==> config.mk <==
export PLATFORM = asap7
export DESIGN_NAME = prog_loader
export DESIGN_NICKNAME = d
export VERILOG_FILES = /design/src/rtl/tiny_pkg.sv /design/src/rtl/sync_edge.sv /design/src/rtl/prog_loader.sv
export SDC_FILE = /design/constraint.sdc
export NUM_CORES = 1
export LEC_CHECK = 0
export BUFFER_PORTS_ARGS = -buffer_cell BUFx2_ASAP7_75t_R
export CAP_MARGIN = 20
export CORE_UTILIZATION = 35
export CORNER = TC
export CTS_BUF_LIST = BUFx4_ASAP7_75t_R BUFx8_ASAP7_75t_R
export CTS_CLUSTER_SIZE = 8
export DETAILED_ROUTE_END_ITERATION = 7
export MAX_ROUTING_LAYER = M5
export PLACE_DENSITY = 0.62
export SKIP_LAST_GASP = 1
export SLEW_MARGIN = 10
export SYNTH_ARGS = -nofsm -noshare
export SYNTH_HDL_FRONTEND = slang
export SYNTH_SLANG_ARGS = --single-unit
==> constraint.sdc <==
# times in ps, capacitances in fF
create_clock -name clk -period 270 [get_ports clk]
set_input_delay 0 -clock clk [delete_from_list [all_inputs] [get_ports clk]]
set_output_delay 0 -clock clk [all_outputs]
set_load 2 [all_outputs]
==> src/rtl/tiny_pkg.sv <==
// Shared sizes and loader state encoding for the tiny CPU program loader.
// Imported by the loader top and its synchronizer.
package tiny_pkg;

    localparam int DATAPATH_W = 8;
    localparam int INST_W     = 8;
    localparam int IMEM_SZ    = 16;
    localparam int DMEM_SZ    = 15;
    localparam int ADDR_W     = 4;

    typedef enum logic [2:0] {
        IDLE = 3'd0,
        LO   = 3'd1,
        HI   = 3'd2,
        WR   = 3'd3,
        DONE = 3'd4
    } loader_state_t;

    // Highest writable address of the selected memory.
    // tgt = 0 selects instruction memory, tgt = 1 selects data memory.
    function automatic logic [ADDR_W-1:0] last_addr(
        input logic tgt,
        input int   imem_sz,
        input int   dmem_sz
    );
        if (tgt) begin
            return ADDR_W'(dmem_sz - 1);
        end
        return ADDR_W'(imem_sz - 1);
    endfunction

endpackage

==> src/rtl/sync_edge.sv <==
// Two-flop synchronizer for an asynchronous pin, plus a one-cycle rising-edge pulse.
// All flops reset to 0, so a pin that is already high at reset release reads as a rising edge.
module sync_edge
    import tiny_pkg::*;
(
    input  logic clk,
    input  logic rst,
    input  logic async_in,
    output logic level,
    output logic pulse
);

    logic meta_q, meta_d;
    logic sync_q, sync_d;
    logic prev_q, prev_d;

    always_comb begin
        meta_d = async_in;
        sync_d = meta_q;
        prev_d = sync_q;
    end

    always_ff @(posedge clk) begin
        if (rst) begin
            meta_q <= 1'b0;
            sync_q <= 1'b0;
            prev_q <= 1'b0;
        end else begin
            meta_q <= meta_d;
            sync_q <= sync_d;
            prev_q <= prev_d;
        end
    end

    assign level = sync_q;
    assign pulse = sync_q & ~prev_q;

endmodule

==> src/rtl/prog_loader.sv <==
// Nibble-serial program loader: assembles bytes from strobed nibbles and writes them
// sequentially into instruction or data memory while holding the CPU.
module prog_loader
    import tiny_pkg::*;
#(
    parameter int DATA_W  = tiny_pkg::DATAPATH_W,
    parameter int IMEM_SZ = tiny_pkg::IMEM_SZ,
    parameter int DMEM_SZ = tiny_pkg::DMEM_SZ
) (
    input  logic              clk,
    input  logic              rst,
    input  logic              load_req,
    input  logic              tgt,
    input  logic              strobe,
    input  logic [3:0]        din,
    output logic              wr_en,
    output logic              wr_tgt,
    output logic [3:0]        wr_addr,
    output logic [DATA_W-1:0] wr_data,
    output logic              cpu_halt,
    output logic              done,
    output logic              aborted,
    output logic [7:0]        checksum
);

    logic req_s;
    logic req_rise;
    logic stb_level;
    logic stb_pulse;

    sync_edge u_req_sync (
        .clk      (clk),
        .rst      (rst),
        .async_in (load_req),
        .level    (req_s),
        .pulse    (req_rise)
    );

    sync_edge u_stb_sync (
        .clk      (clk),
        .rst      (rst),
        .async_in (strobe),
        .level    (stb_level),
        .pulse    (stb_pulse)
    );

    loader_state_t     state_q, state_d;
    logic [3:0]        addr_q, addr_d;
    logic [DATA_W-1:0] data_q, data_d;
    logic              tgt_q, tgt_d;
    logic              cpu_halt_q, cpu_halt_d;
    logic              done_q, done_d;
    logic              aborted_q, aborted_d;
    logic [7:0]        checksum_q, checksum_d;
    logic [3:0]        last_q_addr;

    assign last_q_addr = last_addr(tgt_q, IMEM_SZ, DMEM_SZ);

    always_comb begin
        state_d    = state_q;
        addr_d     = addr_q;
        data_d     = data_q;
        tgt_d      = tgt_q;
        cpu_halt_d = cpu_halt_q;
        done_d     = done_q;
        aborted_d  = aborted_q;
        checksum_d = checksum_q;

        case (state_q)
            IDLE: begin
                if (req_rise) begin
                    state_d    = LO;
                    addr_d     = '0;
                    tgt_d      = tgt;
                    checksum_d = '0;
                    done_d     = 1'b0;
                    aborted_d  = 1'b0;
                    cpu_halt_d = 1'b1;
                end
            end
            LO: begin
                if (!req_s) begin
                    state_d    = IDLE;
                    aborted_d  = 1'b1;
                    cpu_halt_d = 1'b0;
                end else if (stb_pulse) begin
                    data_d[3:0] = din;
                    state_d     = HI;
                end
            end
            HI: begin
                if (!req_s) begin
                    state_d    = IDLE;
                    aborted_d  = 1'b1;
                    cpu_halt_d = 1'b0;
                end else if (stb_pulse) begin
                    data_d[7:4] = din;
                    state_d     = WR;
                end
            end
            WR: begin
                // A dropped request here wins over the pending write.
                if (!req_s) begin
                    state_d    = IDLE;
                    aborted_d  = 1'b1;
                    cpu_halt_d = 1'b0;
                end else begin
                    checksum_d = checksum_q + 8'(data_q);
                    if (addr_q == last_q_addr) begin
                        state_d    = DONE;
                        done_d     = 1'b1;
                        cpu_halt_d = 1'b0;
                    end else begin
                        addr_d  = addr_q + 4'd1;
                        state_d = LO;
                    end
                end
            end
            DONE: begin
                if (!req_s) begin
                    state_d = IDLE;
                end
            end
            default: begin
                state_d = IDLE;
            end
        endcase
    end

    always_ff @(posedge clk) begin
        if (rst) begin
            state_q    <= IDLE;
            addr_q     <= '0;
            data_q     <= '0;
            tgt_q      <= 1'b0;
            cpu_halt_q <= 1'b0;
            done_q     <= 1'b0;
            aborted_q  <= 1'b0;
            checksum_q <= '0;
        end else begin
            state_q    <= state_d;
            addr_q     <= addr_d;
            data_q     <= data_d;
            tgt_q      <= tgt_d;
            cpu_halt_q <= cpu_halt_d;
            done_q     <= done_d;
            aborted_q  <= aborted_d;
            checksum_q <= checksum_d;
        end
    end

    // Address, data and target are registers that only move outside WR, so they are stable under wr_en.
    assign wr_en    = (state_q == WR) && req_s;
    assign wr_tgt   = tgt_q;
    assign wr_addr  = addr_q;
    assign wr_data  = data_q;
    assign cpu_halt = cpu_halt_q;
    assign done     = done_q;
    assign aborted  = aborted_q;
    assign checksum = checksum_q;

endmodule

==> results of run 1 <==
[power groups by stage]
stage,Sequential [mW],Combinational [mW],Clock [mW]
floorplan,0.155,0.0260,0
CTS,0.150,0.0362,0.0865
global route,0.150,0.0382,0.0919
finish,0.150,0.0361,0.0850
global placement,0.156,0.0322,0
detailed placement,0.156,0.0323,0
[kinds of logic (layout without fill, tap and decap cells)]
family,after synthesis,after routing,share of synthesized area (%)
fa+ha+maj,4,4,2.19
buf+inv,47,131,9.71
flops,33,33,35.2
simple gates,81,81,27.1
xor+xnor,8,8,4.85
compound gates,51,51,21.0
[path summary, 6_finish.rpt]
| path | from | end | slack [ps] | cells after the start |
|---|---|---|---|---|
| hold / removal | rst | cpu_halt | 7 | 4 |
| setup / recovery | checksum[0] | checksum[4] | -12 | 9 |
| hold reg to reg | u_stb_sync.meta_q | u_stb_sync.level | 49 | 1 |
| setup reg to reg | checksum[0] | checksum[4] | -12 | 9 |
[metrics by stage]
| stage | hold slack [ps] | setup slack, ps | total power [mW] |
|---|---|---|---|
| CTS | 6.12 | -8.75 | 0.273 |
| finish | 6.68 | -12.2 | 0.271 |
| global route | 6.71 | -19.5 | 0.280 |
| floorplan | 6.05 | -28.2 | 0.181 |
| detailed placement | 22.9 | -16.0 | 0.188 |
| global placement | 22.7 | -13.8 | 0.188 |
[worst register-to-register path, stage delays in order, from the launching register on]
cell,delay (ps)
DFFHQNx1_ASAP7_75t_R,58
NOR2x1_ASAP7_75t_R,20
FAx1_ASAP7_75t_R,31
MAJx2_ASAP7_75t_R,31
OA21x2_ASAP7_75t_R,22
BUFx3_ASAP7_75t_R,17
XNOR2x2_ASAP7_75t_R,35
OA21x2_ASAP7_75t_R,25
NOR2x1_ASAP7_75t_R,10
OA21x2_ASAP7_75t_R,21
[registers in the layout, indices dropped and copies added, names as in the netlist]
| signal | count |
|---|---|
| wr_addr | 4 |
| wr_data | 8 |
| cpu_halt | 1 |
| u_stb_sync.prev_q | 1 |
| u_stb_sync.meta_q | 1 |
| done | 1 |
| u_req_sync.meta_q | 1 |
| state_q | 3 |
| wr_tgt | 1 |
| u_stb_sync.level | 1 |
| u_req_sync.prev_q | 1 |
| checksum | 8 |
| aborted | 1 |
| u_req_sync.level | 1 |
[synthesized netlist by cell type (all sizes together), types with 4 or more instances]
cell type / number
AND3: 10
OA21: 11
XNOR2: 7
DFFHQN: 33
OR4: 7
BUF: 13
NAND2: 16
OR3: 14
AND2: 11
OR2: 6
NOR2: 12
INV: 34
AO21: 10
OA211: 16
OAI21: 4
[layout make-up]
cell class              instances  area share, %
multi-input cells             144           41.9
flip-flops and latches         33           26.8
repair buffers                 90           20.0
well taps                      64           5.20
inverters                      34           4.26
clock buffers                   5           1.42
clock inverters                 2          0.365
[routing by layer]
| metal | vias up | routed length [um] |
|---|---|---|
| M2 | 1138 | 247 |
| M3 | 99 | 257 |
| M7 | - | 0 |
| M1 | 913 | - |
| M6 | 0 | 0 |
| M4 | 19 | 39 |
| M5 | 0 | 14 |
[what timing repair did]
action / in CTS / in global routing
hold buffers: 16 / 0
setup endpoints to repair: 2 / 6
pin swaps: 7 / 3
gates resized for setup: 0 / 1
setup buffers: 2 / 1
hold endpoints to repair: 21 / 0
[layout by cell type (no fill, tap or decap), drive strengths merged]
cell / synthesis / routed
BUF: 13 / 95
OA21: 11 / 11
OAI21: 4 / 4
AO221: 1 / 1
NOR3: 1 / 1
NAND2: 16 / 16
OR5: 1 / 1
AOI22: 1 / 1
AOI211: 1 / 1
AND4: 3 / 3
OA222: 1 / 1
AND3: 10 / 10
OR2: 6 / 6
OR4: 7 / 7
AO21: 10 / 10
DFFHQN: 33 / 33
XOR2: 1 / 1
XNOR2: 7 / 7
AOI21: 3 / 3
AND2: 11 / 11
OR3: 14 / 14
MAJ: 3 / 3
FA: 1 / 1
AO22: 1 / 1
OAI22: 1 / 1
AO32: 1 / 1
OA211: 16 / 16
INV: 34 / 36
NOR2: 12 / 12
==> flow_summary.html, run 1 <==
<table>
<tr><th>Metric</th><th>Value</th></tr>
<tr><th colspan="2">Status</th></tr>
<tr><td>Status</td><td>complete, but fails checks</td></tr>
<tr><td>Failing checks</td><td>negative setup slack</td></tr>
<tr><th colspan="2">Timing</th></tr>
<tr><td>Hold Fails Final Rpt</td><td>0</td></tr>
<tr><td>Unrepaired setup endpoints after global routing</td><td>yes</td></tr>
<tr><td>Final worst clock skew</td><td>3.72 ps</td></tr>
<tr><td>Relative slew slack</td><td>77.9%</td></tr>
<tr><td>Actual slew at the worst max-slew pin</td><td>70.6 ps</td></tr>
<tr><td>Final Cycle Share</td><td>105%</td></tr>
<tr><td>Post-Route Setup TNS</td><td>-31.6 ps</td></tr>
<tr><td>Final Worst Setup Slack</td><td>-12.2 ps</td></tr>
<tr><td>Final setup violating endpoints</td><td>3</td></tr>
<tr><td>Shortest clock period the worst path allows after layout</td><td>282 ps</td></tr>
<tr><td>Maximum achievable frequency</td><td>3.54 GHz</td></tr>
<tr><td>Max-slew violation total from the final report</td><td>0</td></tr>
<tr><th colspan="2">Yosys</th></tr>
<tr><td>Average footprint of a synthesized cell</td><td>0.122 um2</td></tr>
<tr><td>Post-synthesis instance area</td><td>27.3 um2</td></tr>
<tr><td>#FFs+latches synth</td><td>33</td></tr>
<tr><td>Cell types occupying the most area after synthesis</td><td>DFFHQNx1_ASAP7_75t_R 35%, OA211x2_ASAP7_75t_R 6.8%, INVx1_ASAP7_75t_R 5.3%</td></tr>
<tr><td>Most used DFF post-synth</td><td>DFFHQNx1_ASAP7_75t_R</td></tr>
<tr><td>Proportion of register bits with asynchronous set or reset after synthesis</td><td>0%</td></tr>
<tr><td>Share of the synthesized area in the top cell type</td><td>35.2%</td></tr>
<tr><td>Number of warnings printed during yosys synthesis</td><td>1</td></tr>
<tr><td>Number of distinct standard cells referenced by the synthesized netlist</td><td>36</td></tr>
<tr><td>Post-synthesis cell type with the largest combined area</td><td>DFFHQNx1_ASAP7_75t_R</td></tr>
<tr><td>Net count after synthesis</td><td>234</td></tr>
<tr><td>Sequential cell area fraction in the yosys report</td><td>35.2%</td></tr>
<tr><td>Cells after synthesis</td><td>224</td></tr>
<tr><th colspan="2">Cells and area</th></tr>
<tr><td>FILL cells</td><td>427</td></tr>
<tr><td>Final cell utilization of the core</td><td>47.2%</td></tr>
<tr><td>Synthesis-to-layout area growth</td><td>31.4%</td></tr>
<tr><td>Area of all placed cells without fillers</td><td>35.9 um2</td></tr>
<tr><td>Number of nets in the layout</td><td>318</td></tr>
<tr><td>Number of diodes</td><td>0</td></tr>
<tr><td>Share of cells above drive strength 1</td><td>50.3%</td></tr>
<tr><td>Sequential cell area in the final layout</td><td>9.62 um2</td></tr>
<tr><td>Post-route insts no fill</td><td>372</td></tr>
<tr><td>Combined area of the multi-input logic cells</td><td>15.1 um2</td></tr>
<tr><th colspan="2">Clocking</th></tr>
<tr><td>CTS buffer count</td><td>5</td></tr>
<tr><td>Clock sinks</td><td>33</td></tr>
<tr><td>Master cell of the clock root buffer</td><td>BUFx4_ASAP7_75t_R</td></tr>
<tr><td>Worst skew pair latency</td><td>55 ps</td></tr>
<tr><td>CTS clk-pin slew, worst paths</td><td>21 ps</td></tr>
<tr><td>Maximum root-to-sink buffer count</td><td>2</td></tr>
<tr><td>TritonCTS clock tree</td><td>done</td></tr>
<tr><td># H-tree levels</td><td>2</td></tr>
<tr><th colspan="2">Detailed routing</th></tr>
<tr><td>Total wire length</td><td>558 um</td></tr>
<tr><td>Total number of vias</td><td>2169</td></tr>
<tr><td>Final routed DRC violation total</td><td>0</td></tr>
<tr><td>Post-detailed-route via-to-cell ratio</td><td>5.83</td></tr>
<tr><td>WL/cell</td><td>1.50 um</td></tr>
<tr><td>Initial drt markers</td><td>51</td></tr>
<tr><td>Number of iterations in the first detailed-routing pass</td><td>4</td></tr>
<tr><td>Count of antenna-violating nets left after detailed routing</td><td>0</td></tr>
<tr><th colspan="2">Critical path</th></tr>
<tr><td>Slowest cell on crit path</td><td>DFFHQNx1_ASAP7_75t_R</td></tr>
<tr><td>Critical Path, Cell by Cell</td><td>NOR2x1 &gt; FAx1 &gt; MAJx2 &gt; OA21x2 &gt; BUFx3 &gt; XNOR2x2 &gt; OA21x2 &gt; NOR2x1 &gt; OA21x2</td></tr>
<tr><td>Worst Setup End Kind</td><td>flop</td></tr>
<tr><td>Critical Path Start Type</td><td>flop</td></tr>
<tr><td>Max Fanout on Critical Path</td><td>2</td></tr>
<tr><td>Max incr delay on CP</td><td>58 ps</td></tr>
<tr><td>Bufs and invs on worst path</td><td>1</td></tr>
<tr><td>Most used cell along the critical path</td><td>OA21x2_ASAP7_75t_R</td></tr>
<tr><td>Arrival time worst endpoint</td><td>325 ps</td></tr>
<tr><td>Required arrival time at the worst endpoint</td><td>313 ps</td></tr>
<tr><td>Crit-path leading delay family</td><td>compound AO/OA/AOI/OAI gates</td></tr>
<tr><td>Kind of critical path</td><td>reg2reg</td></tr>
<tr><th colspan="2">GRT</th></tr>
<tr><td>Maximum number of pins on one net before global-route repair</td><td>16</td></tr>
<tr><td>First-pass GRT wire length</td><td>944 um</td></tr>
<tr><td>M3 capacity usage during global routing</td><td>11.6%</td></tr>
<tr><td>Global routing usage summed across all routing layers</td><td>7.93%</td></tr>
<tr><td>Total global routing overflow</td><td>0</td></tr>
<tr><td>Via count of the first global-routing pass</td><td>2106</td></tr>
<tr><td>M4 Resource Use GR</td><td>1.87%</td></tr>
<tr><td>M2 track utilization from global routing</td><td>14.4%</td></tr>
<tr><td>Most used routing layer</td><td>M2</td></tr>
<tr><th colspan="2">Placement</th></tr>
<tr><td>Post-placement cell count</td><td>346</td></tr>
<tr><td>Cell area after placement</td><td>33.8 um2</td></tr>
<tr><td>Count of buffers inserted at the top-level ports</td><td>33</td></tr>
<tr><td>Sum of net half-perimeters after detailed placement</td><td>430 um</td></tr>
<tr><td>Final GP Congestion</td><td>0.597</td></tr>
<tr><th colspan="2">Power and ir drop</th></tr>
<tr><td>Switch Pwr</td><td>0.0679 mW</td></tr>
<tr><td>Switching share of total power</td><td>25.0%</td></tr>
<tr><td>Largest voltage drop on the vdd net</td><td>1.67 mV</td></tr>
<tr><td>Pleak</td><td>39.7 nW</td></tr>
<tr><td>Cell Int Power</td><td>0.203 mW</td></tr>
<tr><td>Combinational fraction of design power</td><td>13.3%</td></tr>
<tr><td>Clock network fraction of design power</td><td>31.4%</td></tr>
<tr><td>Seq pwr share</td><td>55.4%</td></tr>
<tr><td>Pwr per Cell Area</td><td>7550 mW/mm2</td></tr>
<tr><th colspan="2">Floorplan</th></tr>
<tr><td>I/O pin cnt</td><td>34</td></tr>
<tr><td>Core Box Area</td><td>76.0 um2</td></tr>
<tr><td>Area of the die</td><td>117 um2</td></tr>
<tr><td>Width of the die</td><td>10.8 um</td></tr>
<tr><td>Die Span Y</td><td>10.8 um</td></tr>
<tr><td>Initial core utilization</td><td>35.9%</td></tr>
<tr><td>Std-Cell Rows</td><td>32</td></tr>
<tr><th colspan="2">Flow run</th></tr>
<tr><td>Maxcap violations</td><td>0</td></tr>
<tr><th colspan="2">Hold path</th></tr>
<tr><td>Class of the tightest hold or removal check</td><td>in2reg</td></tr>
</table>
(Power assumes the default switching activity.)
==> run 2: changes to the inputs <==
Settings changed: CORE_MARGIN set to 0.5.
==> run 2 against run 1 <==
Against the previous run: the run still ends with negative setup slack unresolved; final cell count decreased by 0.54%; critical path depth shrank 1; non-clock buffer count is 3 lower.
==> flow_summary.html, run 2 (synthesis results as in run 1) <==
<table>
<tr><th>Metric</th><th>Value</th></tr>
<tr><th colspan="2">Status</th></tr>
<tr><td>Status</td><td>complete, but fails checks</td></tr>
<tr><td>Failing checks</td><td>negative setup slack</td></tr>
<tr><th colspan="2">Power and ir drop</th></tr>
<tr><td>Post-layout power</td><td>0.290 mW (+6.9%)</td></tr>
<tr><td>Largest voltage drop on the vdd net</td><td>2.04 mV (+22%)</td></tr>
<tr><td>Pleak</td><td>39.4 nW (-0.84%)</td></tr>
<tr><td>Pwr per Cell Area</td><td>8080 mW/mm2 (+7.0%)</td></tr>
<tr><th colspan="2">Critical path</th></tr>
<tr><td>Bufs and invs on worst path</td><td>0 (-1)</td></tr>
<tr><td>Slowest cell on crit path</td><td>DFFHQNx1_ASAP7_75t_R</td></tr>
<tr><td>Required arrival time at the worst endpoint</td><td>321 ps (+8 ps)</td></tr>
<tr><td>Crit-path leading delay family</td><td>adder cells</td></tr>
<tr><td>Critical Path Start Type</td><td>flop</td></tr>
<tr><td>Max incr delay on CP</td><td>58 ps (about the same)</td></tr>
<tr><td>Max Fanout on Critical Path</td><td>2 (unchanged)</td></tr>
<tr><td>Most used cell along the critical path</td><td>MAJx2_ASAP7_75t_R</td></tr>
<tr><td>Worst Setup End Kind</td><td>flop</td></tr>
<tr><td>Arrival time worst endpoint</td><td>337 ps (+11 ps)</td></tr>
<tr><td>Kind of critical path</td><td>reg2reg</td></tr>
<tr><td>Critical Path, Cell by Cell</td><td>NOR2x1 &gt; FAx1 &gt; MAJx2 &gt; OA21x2 &gt; MAJx2 &gt; AO21x1 &gt; OA211x2 &gt; OR3x2</td></tr>
<tr><th colspan="2">Detailed routing</th></tr>
<tr><td>WL/cell</td><td>1.44 um (-4.0%)</td></tr>
<tr><td>Number of iterations in the first detailed-routing pass</td><td>3 (-1)</td></tr>
<tr><td>Initial drt markers</td><td>38 (-25%)</td></tr>
<tr><td>Final routed DRC violation total</td><td>0 (unchanged)</td></tr>
<tr><td>Total wire length</td><td>533 um (-4.5%)</td></tr>
<tr><td>Count of antenna-violating nets left after detailed routing</td><td>0 (unchanged)</td></tr>
<tr><td>Post-detailed-route via-to-cell ratio</td><td>5.82 (-0.15%)</td></tr>
<tr><td>Total number of vias</td><td>2154 (-0.69%)</td></tr>
<tr><th colspan="2">Timing</th></tr>
<tr><td>Final setup violating endpoints</td><td>2 (-1)</td></tr>
<tr><td>Final Worst Setup Slack</td><td>-15.9 ps (-3.71 ps)</td></tr>
<tr><td>Relative slew slack</td><td>76.9% (-1.0 points)</td></tr>
<tr><td>Unrepaired setup endpoints after global routing</td><td>yes</td></tr>
<tr><td>Maximum achievable frequency</td><td>3.50 GHz (-1.3%)</td></tr>
<tr><td>Hold Fails Final Rpt</td><td>0 (unchanged)</td></tr>
<tr><td>Actual slew at the worst max-slew pin</td><td>74.0 ps (+3.33 ps)</td></tr>
<tr><td>Final worst clock skew</td><td>2.72 ps (-1.00 ps)</td></tr>
<tr><td>Post-Route Setup TNS</td><td>-19.4 ps (+12.2 ps)</td></tr>
<tr><td>Shortest clock period the worst path allows after layout</td><td>286 ps (+3.71 ps)</td></tr>
<tr><td>Final Cycle Share</td><td>106% (+1.4 points)</td></tr>
<tr><td>Max-slew violation total from the final report</td><td>0 (unchanged)</td></tr>
<tr><th colspan="2">Clocking</th></tr>
<tr><td>Maximum root-to-sink buffer count</td><td>2 (unchanged)</td></tr>
<tr><td># H-tree levels</td><td>2 (unchanged)</td></tr>
<tr><td>Clock sinks</td><td>33 (unchanged)</td></tr>
<tr><td>Worst skew pair latency</td><td>54 ps (about the same)</td></tr>
<tr><td>CTS clk-pin slew, worst paths</td><td>21 ps (about the same)</td></tr>
<tr><td>CTS buffer count</td><td>5 (unchanged)</td></tr>
<tr><td>Master cell of the clock root buffer</td><td>BUFx4_ASAP7_75t_R</td></tr>
<tr><td>TritonCTS clock tree</td><td>done</td></tr>
<tr><th colspan="2">Floorplan</th></tr>
<tr><td>I/O pin cnt</td><td>34 (unchanged)</td></tr>
<tr><td>Core Box Area</td><td>75.6 um2 (-0.61%)</td></tr>
<tr><td>Area of the die</td><td>96.8 um2 (-18%)</td></tr>
<tr><td>Width of the die</td><td>9.84 um (-9.2%)</td></tr>
<tr><td>Initial core utilization</td><td>36.2% (+0.22 points)</td></tr>
<tr><td>Std-Cell Rows</td><td>32 (unchanged)</td></tr>
<tr><td>Die Span Y</td><td>9.84 um (-9.2%)</td></tr>
<tr><th colspan="2">Cells and area</th></tr>
<tr><td>Final cell utilization of the core</td><td>47.5% (+0.23 points)</td></tr>
<tr><td>Share of cells above drive strength 1</td><td>50.0% (-0.32 points)</td></tr>
<tr><td>Most common library cell in the layout ignoring fill and taps</td><td>BUFx2_ASAP7_75t_R</td></tr>
<tr><td>Number of nets in the layout</td><td>315 (-0.94%)</td></tr>
<tr><td>Number of diodes</td><td>0 (unchanged)</td></tr>
<tr><td>Most used cells in the layout excluding fill and tap cells</td><td>49 x BUFx2_ASAP7_75t_R, 37 x BUFx3_ASAP7_75t_R, 33 x DFFHQNx1_ASAP7_75t_R</td></tr>
<tr><td>Synthesis-to-layout area growth</td><td>31.2%</td></tr>
<tr><td>Post-route insts no fill</td><td>370 (-0.54%)</td></tr>
<tr><th colspan="2">Placement</th></tr>
<tr><td>Post-placement cell count</td><td>344 (-0.58%)</td></tr>
<tr><td>Sum of net half-perimeters after detailed placement</td><td>405 um (-5.9%)</td></tr>
<tr><td>Final GP Congestion</td><td>0.565 (-5.5%)</td></tr>
<tr><td>Count of buffers inserted at the top-level ports</td><td>33 (unchanged)</td></tr>
<tr><th colspan="2">GRT</th></tr>
<tr><td>First-pass GRT wire length</td><td>872 um (-7.6%)</td></tr>
<tr><td>Maximum number of pins on one net before global-route repair</td><td>16 (unchanged)</td></tr>
<tr><td>Total global routing overflow</td><td>0 (unchanged)</td></tr>
<tr><td>Global routing usage summed across all routing layers</td><td>9.07% (+1.1 points)</td></tr>
<tr><td>Via count of the first global-routing pass</td><td>1995 (-5.3%)</td></tr>
<tr><th colspan="2">Flow run</th></tr>
<tr><td>Maxcap violations</td><td>0 (unchanged)</td></tr>
<tr><th colspan="2">Hold path</th></tr>
<tr><td>Class of the tightest hold or removal check</td><td>in2reg</td></tr>
</table>
-- run 2: worst reg2reg max path: stages, from the launching register on --
cell	delay, ps
DFFHQNx1_ASAP7_75t_R	58
NOR2x1_ASAP7_75t_R	20
FAx1_ASAP7_75t_R	26
MAJx2_ASAP7_75t_R	34
OA21x2_ASAP7_75t_R	26
MAJx2_ASAP7_75t_R	26
AO21x1_ASAP7_75t_R	24
OA211x2_ASAP7_75t_R	36
OR3x2_ASAP7_75t_R	32
-- run 2: repair_timing --
item,CTS,global route
cloned,0,0
pin swaps,11,9
resized for setup,0,1
hold endpoints to repair,20,0
setup endpoints to repair,2,6
hold buffers,16,0
setup buffers,2,2
-- run 2: final timing paths --
path,startpoint,endpoint,slack [ps],depth (start not counted)
max,checksum[0],checksum[6],-16,8
min,rst,checksum[3],6,4
max reg2reg,checksum[0],checksum[6],-16,8
min reg2reg,u_req_sync.meta_q,u_req_sync.level,49,1
-- run 2: final cells by class --
type	instances	area [um2]
multi-input combinational	144	15.1
inverter	34	1.53
timing repair buffer	87	6.93
fill	424	39.7
tap	64	1.87
clock buffer	7	0.787
clock inverter	1	0.0729
sequential	33	9.62
-- run 2: layer usage --
| layer | GRT usage (%) | routed length (um) | part of all wire, % | up-vias |
|---|---|---|---|---|
| M3 | 13.0 | 242 | 45 | 89 |
| M4 | 2.13 | 34 | 6.4 | 19 |
| M7 | - | 0 | 0 | - |
| M2 | 16.9 | 241 | 45 | 1137 |
| M5 | 2.17 | 14 | 2.6 | 0 |
| M1 | - | - | - | 909 |
| M6 | - | 0 | 0 | 0 |
-- run 2: metrics by stage --
| step | hold WS, ps | area (um2) | worst slack (ps) |
|---|---|---|---|
| 2_1_floorplan | 6.05 | 27.4 | -28.2 |
| 3_3_place_gp | 22.7 | 33.6 | -12.9 |
| 3_5_place_dp | 22.7 | 33.6 | -15.0 |
| 4_1_cts | 5.24 | 35.8 | -16.8 |
| 5_1_grt | 6.93 | 35.9 | -23.9 |
| 6_report | 6.46 | 35.9 | -15.9 |
-- run 2: power breakdown --
part	switching, mW	total [mW]	leakage [nW]	internal [mW]
Sequential	0.00270	0.150	7.27	0.148
Clock	0.0499	0.104	1.03	0.0538
Combinational	0.0162	0.0358	31.1	0.0195
Total	0.0689	0.290	39.4	0.221
==> run 3: changes to the inputs <==
Settings changed: TNS_END_PERCENT set to 5.
==> run 3 against run 2 <==
Against the previous run: the flow still finishes with violations (negative setup slack); global-route usage about the same; clock skew increased by 0.15 ps; clock power about the same; non-clock buffer count decreased by 1; highest routed layer unchanged; utilization is 0.15 points lower; sequential share of layout area is 0.088 points higher; die area did not move; critical path type unchanged; critical endpoint unchanged; cell area shrank 0.33%.
==> flow_summary.html, run 3 (synthesis results as in run 1) <==
<table>
<tr><th>Metric</th><th>Value</th></tr>
<tr><th colspan="2">Timing</th></tr>
<tr><td>Maximum achievable frequency</td><td>3.51 GHz (+0.32%)</td></tr>
<tr><td>Unrepaired setup endpoints after global routing</td><td>yes</td></tr>
<tr><td>Final Worst Setup Slack</td><td>-15.0 ps (+0.899 ps)</td></tr>
<tr><td>Relative slew slack</td><td>77.5% (+0.66 points)</td></tr>
<tr><td>Final worst clock skew</td><td>2.87 ps (+0.149 ps)</td></tr>
<tr><td>Post-Route Setup TNS</td><td>-35.1 ps (-15.7 ps)</td></tr>
<tr><td>Actual slew at the worst max-slew pin</td><td>71.9 ps (-2.12 ps)</td></tr>
<tr><td>Hold Fails Final Rpt</td><td>0 (unchanged)</td></tr>
<tr><td>Final Cycle Share</td><td>106% (-0.33 points)</td></tr>
<tr><td>Max-slew violation total from the final report</td><td>0 (unchanged)</td></tr>
<tr><td>Shortest clock period the worst path allows after layout</td><td>285 ps (-0.899 ps)</td></tr>
<tr><td>Final setup violating endpoints</td><td>4 (+2)</td></tr>
<tr><th colspan="2">Detailed routing</th></tr>
<tr><td>Count of antenna-violating nets left after detailed routing</td><td>0 (unchanged)</td></tr>
<tr><td>Final routed DRC violation total</td><td>0 (unchanged)</td></tr>
<tr><td>Number of iterations in the first detailed-routing pass</td><td>3 (unchanged)</td></tr>
<tr><td>Total number of vias</td><td>2139 (-0.70%)</td></tr>
<tr><td>Total wire length</td><td>529 um (-0.75%)</td></tr>
<tr><td>Initial drt markers</td><td>28 (-26%)</td></tr>
<tr><td>Post-detailed-route via-to-cell ratio</td><td>5.80 (-0.43%)</td></tr>
<tr><td>WL/cell</td><td>1.43 um (-0.48%)</td></tr>
<tr><th colspan="2">Status</th></tr>
<tr><td>Failing checks</td><td>negative setup slack</td></tr>
<tr><td>Status</td><td>complete, but fails checks</td></tr>
<tr><th colspan="2">Floorplan</th></tr>
<tr><td>Width of the die</td><td>9.84 um (unchanged)</td></tr>
<tr><td>Initial core utilization</td><td>36.2% (unchanged)</td></tr>
<tr><td>Die Span Y</td><td>9.84 um (unchanged)</td></tr>
<tr><td>Core Box Area</td><td>75.6 um2 (unchanged)</td></tr>
<tr><td>Std-Cell Rows</td><td>32 (unchanged)</td></tr>
<tr><td>I/O pin cnt</td><td>34 (unchanged)</td></tr>
<tr><td>Area of the die</td><td>96.8 um2 (unchanged)</td></tr>
<tr><th colspan="2">Placement</th></tr>
<tr><td>Final GP Congestion</td><td>0.565 (unchanged)</td></tr>
<tr><td>Placement-stage worst setup slack</td><td>-15.0 ps (unchanged)</td></tr>
<tr><td>Cell area after placement</td><td>33.6 um2 (unchanged)</td></tr>
<tr><td>Sum of net half-perimeters after detailed placement</td><td>405 um (unchanged)</td></tr>
<tr><td>Count of buffers inserted at the top-level ports</td><td>33 (unchanged)</td></tr>
<tr><th colspan="2">Flow run</th></tr>
<tr><td>Maxcap violations</td><td>0 (unchanged)</td></tr>
<tr><th colspan="2">GRT</th></tr>
<tr><td>First-pass GRT wire length</td><td>873 um (+0.11%)</td></tr>
<tr><td>Global routing usage summed across all routing layers</td><td>9.06% (-0.0096 points)</td></tr>
<tr><td>Total global routing overflow</td><td>0 (unchanged)</td></tr>
<tr><td>Maximum number of pins on one net before global-route repair</td><td>16 (unchanged)</td></tr>
<tr><td>Via count of the first global-routing pass</td><td>2011 (+0.80%)</td></tr>
<tr><th colspan="2">Power and ir drop</th></tr>
<tr><td>Pwr per Cell Area</td><td>8120 mW/mm2 (+0.50%)</td></tr>
<tr><td>Pleak</td><td>39.1 nW (-0.68%)</td></tr>
<tr><td>Post-layout power</td><td>0.290 mW (+0.17%)</td></tr>
<tr><td>Largest voltage drop on the vdd net</td><td>2.06 mV (+0.92%)</td></tr>
<tr><th colspan="2">Critical path</th></tr>
<tr><td>Max incr delay on CP</td><td>58 ps (about the same)</td></tr>
<tr><td>Max Fanout on Critical Path</td><td>2 (unchanged)</td></tr>
<tr><td>Setup crit end</td><td>checksum[6]</td></tr>
<tr><td>Slowest cell on crit path</td><td>DFFHQNx1_ASAP7_75t_R</td></tr>
<tr><td>Endpoint of the worst-slack reg-to-reg timing path</td><td>checksum[6]</td></tr>
<tr><td>Critical Path, Cell by Cell</td><td>NOR2x1 &gt; FAx1 &gt; MAJx2 &gt; OA21x2 &gt; MAJx2 &gt; AO21x1 &gt; OA211x2 &gt; OR3x2</td></tr>
<tr><td>Register-to-Register Path Depth</td><td>8 (unchanged)</td></tr>
<tr><td>Most used cell along the critical path</td><td>MAJx2_ASAP7_75t_R</td></tr>
<tr><td>Setup slack on the worst flop-to-flop path</td><td>-15 ps (about the same)</td></tr>
<tr><td>Required arrival time at the worst endpoint</td><td>321 ps (about the same)</td></tr>
<tr><td>Worst Setup End Kind</td><td>flop</td></tr>
<tr><td>Arrival time worst endpoint</td><td>336 ps (about the same)</td></tr>
<tr><td>R2r startpoint</td><td>wr_data[0]</td></tr>
<tr><td>Startpoint of the worst setup timing path</td><td>wr_data[0]</td></tr>
<tr><td>Kind of critical path</td><td>reg2reg</td></tr>
<tr><td>Critical Path Start Type</td><td>flop</td></tr>
<tr><th colspan="2">Cells and area</th></tr>
<tr><td>Area of all placed cells without fillers</td><td>35.8 um2 (-0.33%)</td></tr>
<tr><td>FILL cells</td><td>423 (-0.24%)</td></tr>
<tr><td>Synthesis-to-layout area growth</td><td>30.8%</td></tr>
<tr><td>Number of nets in the layout</td><td>314 (-0.32%)</td></tr>
<tr><td>Share of cells above drive strength 1</td><td>49.8% (-0.16 points)</td></tr>
<tr><td>Most used cells in the layout excluding fill and tap cells</td><td>49 x BUFx2_ASAP7_75t_R, 37 x BUFx3_ASAP7_75t_R, 33 x DFFHQNx1_ASAP7_75t_R</td></tr>
<tr><td>Number of diodes</td><td>0 (unchanged)</td></tr>
<tr><td>Most common library cell in the layout ignoring fill and taps</td><td>BUFx2_ASAP7_75t_R</td></tr>
<tr><th colspan="2">Clocking</th></tr>
<tr><td>Maximum root-to-sink buffer count</td><td>2 (unchanged)</td></tr>
<tr><td>Clock sinks</td><td>33 (unchanged)</td></tr>
<tr><td>Master cell of the clock root buffer</td><td>BUFx4_ASAP7_75t_R</td></tr>
<tr><td># H-tree levels</td><td>2 (unchanged)</td></tr>
<tr><td>CTS buffer count</td><td>5 (unchanged)</td></tr>
<tr><td>Worst skew pair latency</td><td>55 ps (about the same)</td></tr>
<tr><td>CTS clk-pin slew, worst paths</td><td>21 ps (about the same)</td></tr>
<tr><td>TritonCTS clock tree</td><td>done</td></tr>
<tr><td>Number of gates resized after cts</td><td>0 (unchanged)</td></tr>
<tr><th colspan="2">Hold path</th></tr>
<tr><td>Class of the tightest hold or removal check</td><td>in2reg</td></tr>
<tr><td>Worst hold path stage count</td><td>4 (unchanged)</td></tr>
</table>
==> run 3: cell type report <==
type                    count  area, um2  area share (%)
clock buffers               7      0.787            2.20
repair buffers             86       6.81            19.0
inverters                  34       1.53            4.28
flip-flops and latches     33       9.62            26.9
clock inverters             1     0.0729           0.204
well taps                  64       1.87            5.22
multi-input cells         144       15.1            42.1
==> run 3: how the worst min path moves through the flow <==
stage	start	to	slack, ps
2_1_floorplan	load_req	u_req_sync.meta_q	6
3_3_place_gp	load_req	u_req_sync.meta_q	23
3_5_place_dp	load_req	u_req_sync.meta_q	23
4_1_cts	rst	cpu_halt	5
5_1_grt	rst	checksum[3]	7
6_report	rst	checksum[3]	6
==> run 3: power breakdown <==
part	switching (mW)	internal [mW]	leakage, nW
logic	0.0162	0.0195	30.8
clock network	0.0505	0.0538	1.03
registers	0.00264	0.148	7.27
==> run 3: stage by stage <==
stage	hold slack, ps	utilization (%)	std cells
after global placement	22.7	44.5	344
after global routing	6.94	47.3	369
after CTS	5.24	47.3	369
final	5.78	47.3	369
after detailed placement	22.7	44.5	344
after floorplan	6.05	-	224
==> run 3: what timing repair did <==
action | 4_1_cts | 5_1_grt
setup endpoints to repair | 2 | 7
hold endpoints to repair | 20 | 0
setup buffers | 1 | 0
pin swaps | 6 | 2
hold buffers | 16 | 0
==> run 3: routing by layer <==
| layer | global-route usage [%] | routed length [um] |
|---|---|---|
| M2 | 16.9 | 239 |
| M5 | 2.17 | 15 |
| M4 | 2.13 | 34 |
| M7 | - | 0 |
| M3 | 13.0 | 240 |
| M6 | - | 0 |
==> run 3: critical path, delay by kind of cell, from the launching register on <==
family                     cells  cell delay [ps]
AOI/OAI and AO/OA              3               86
adders and majority gates      3               85
DFF                            1               58
and+or+nand+nor                2               52
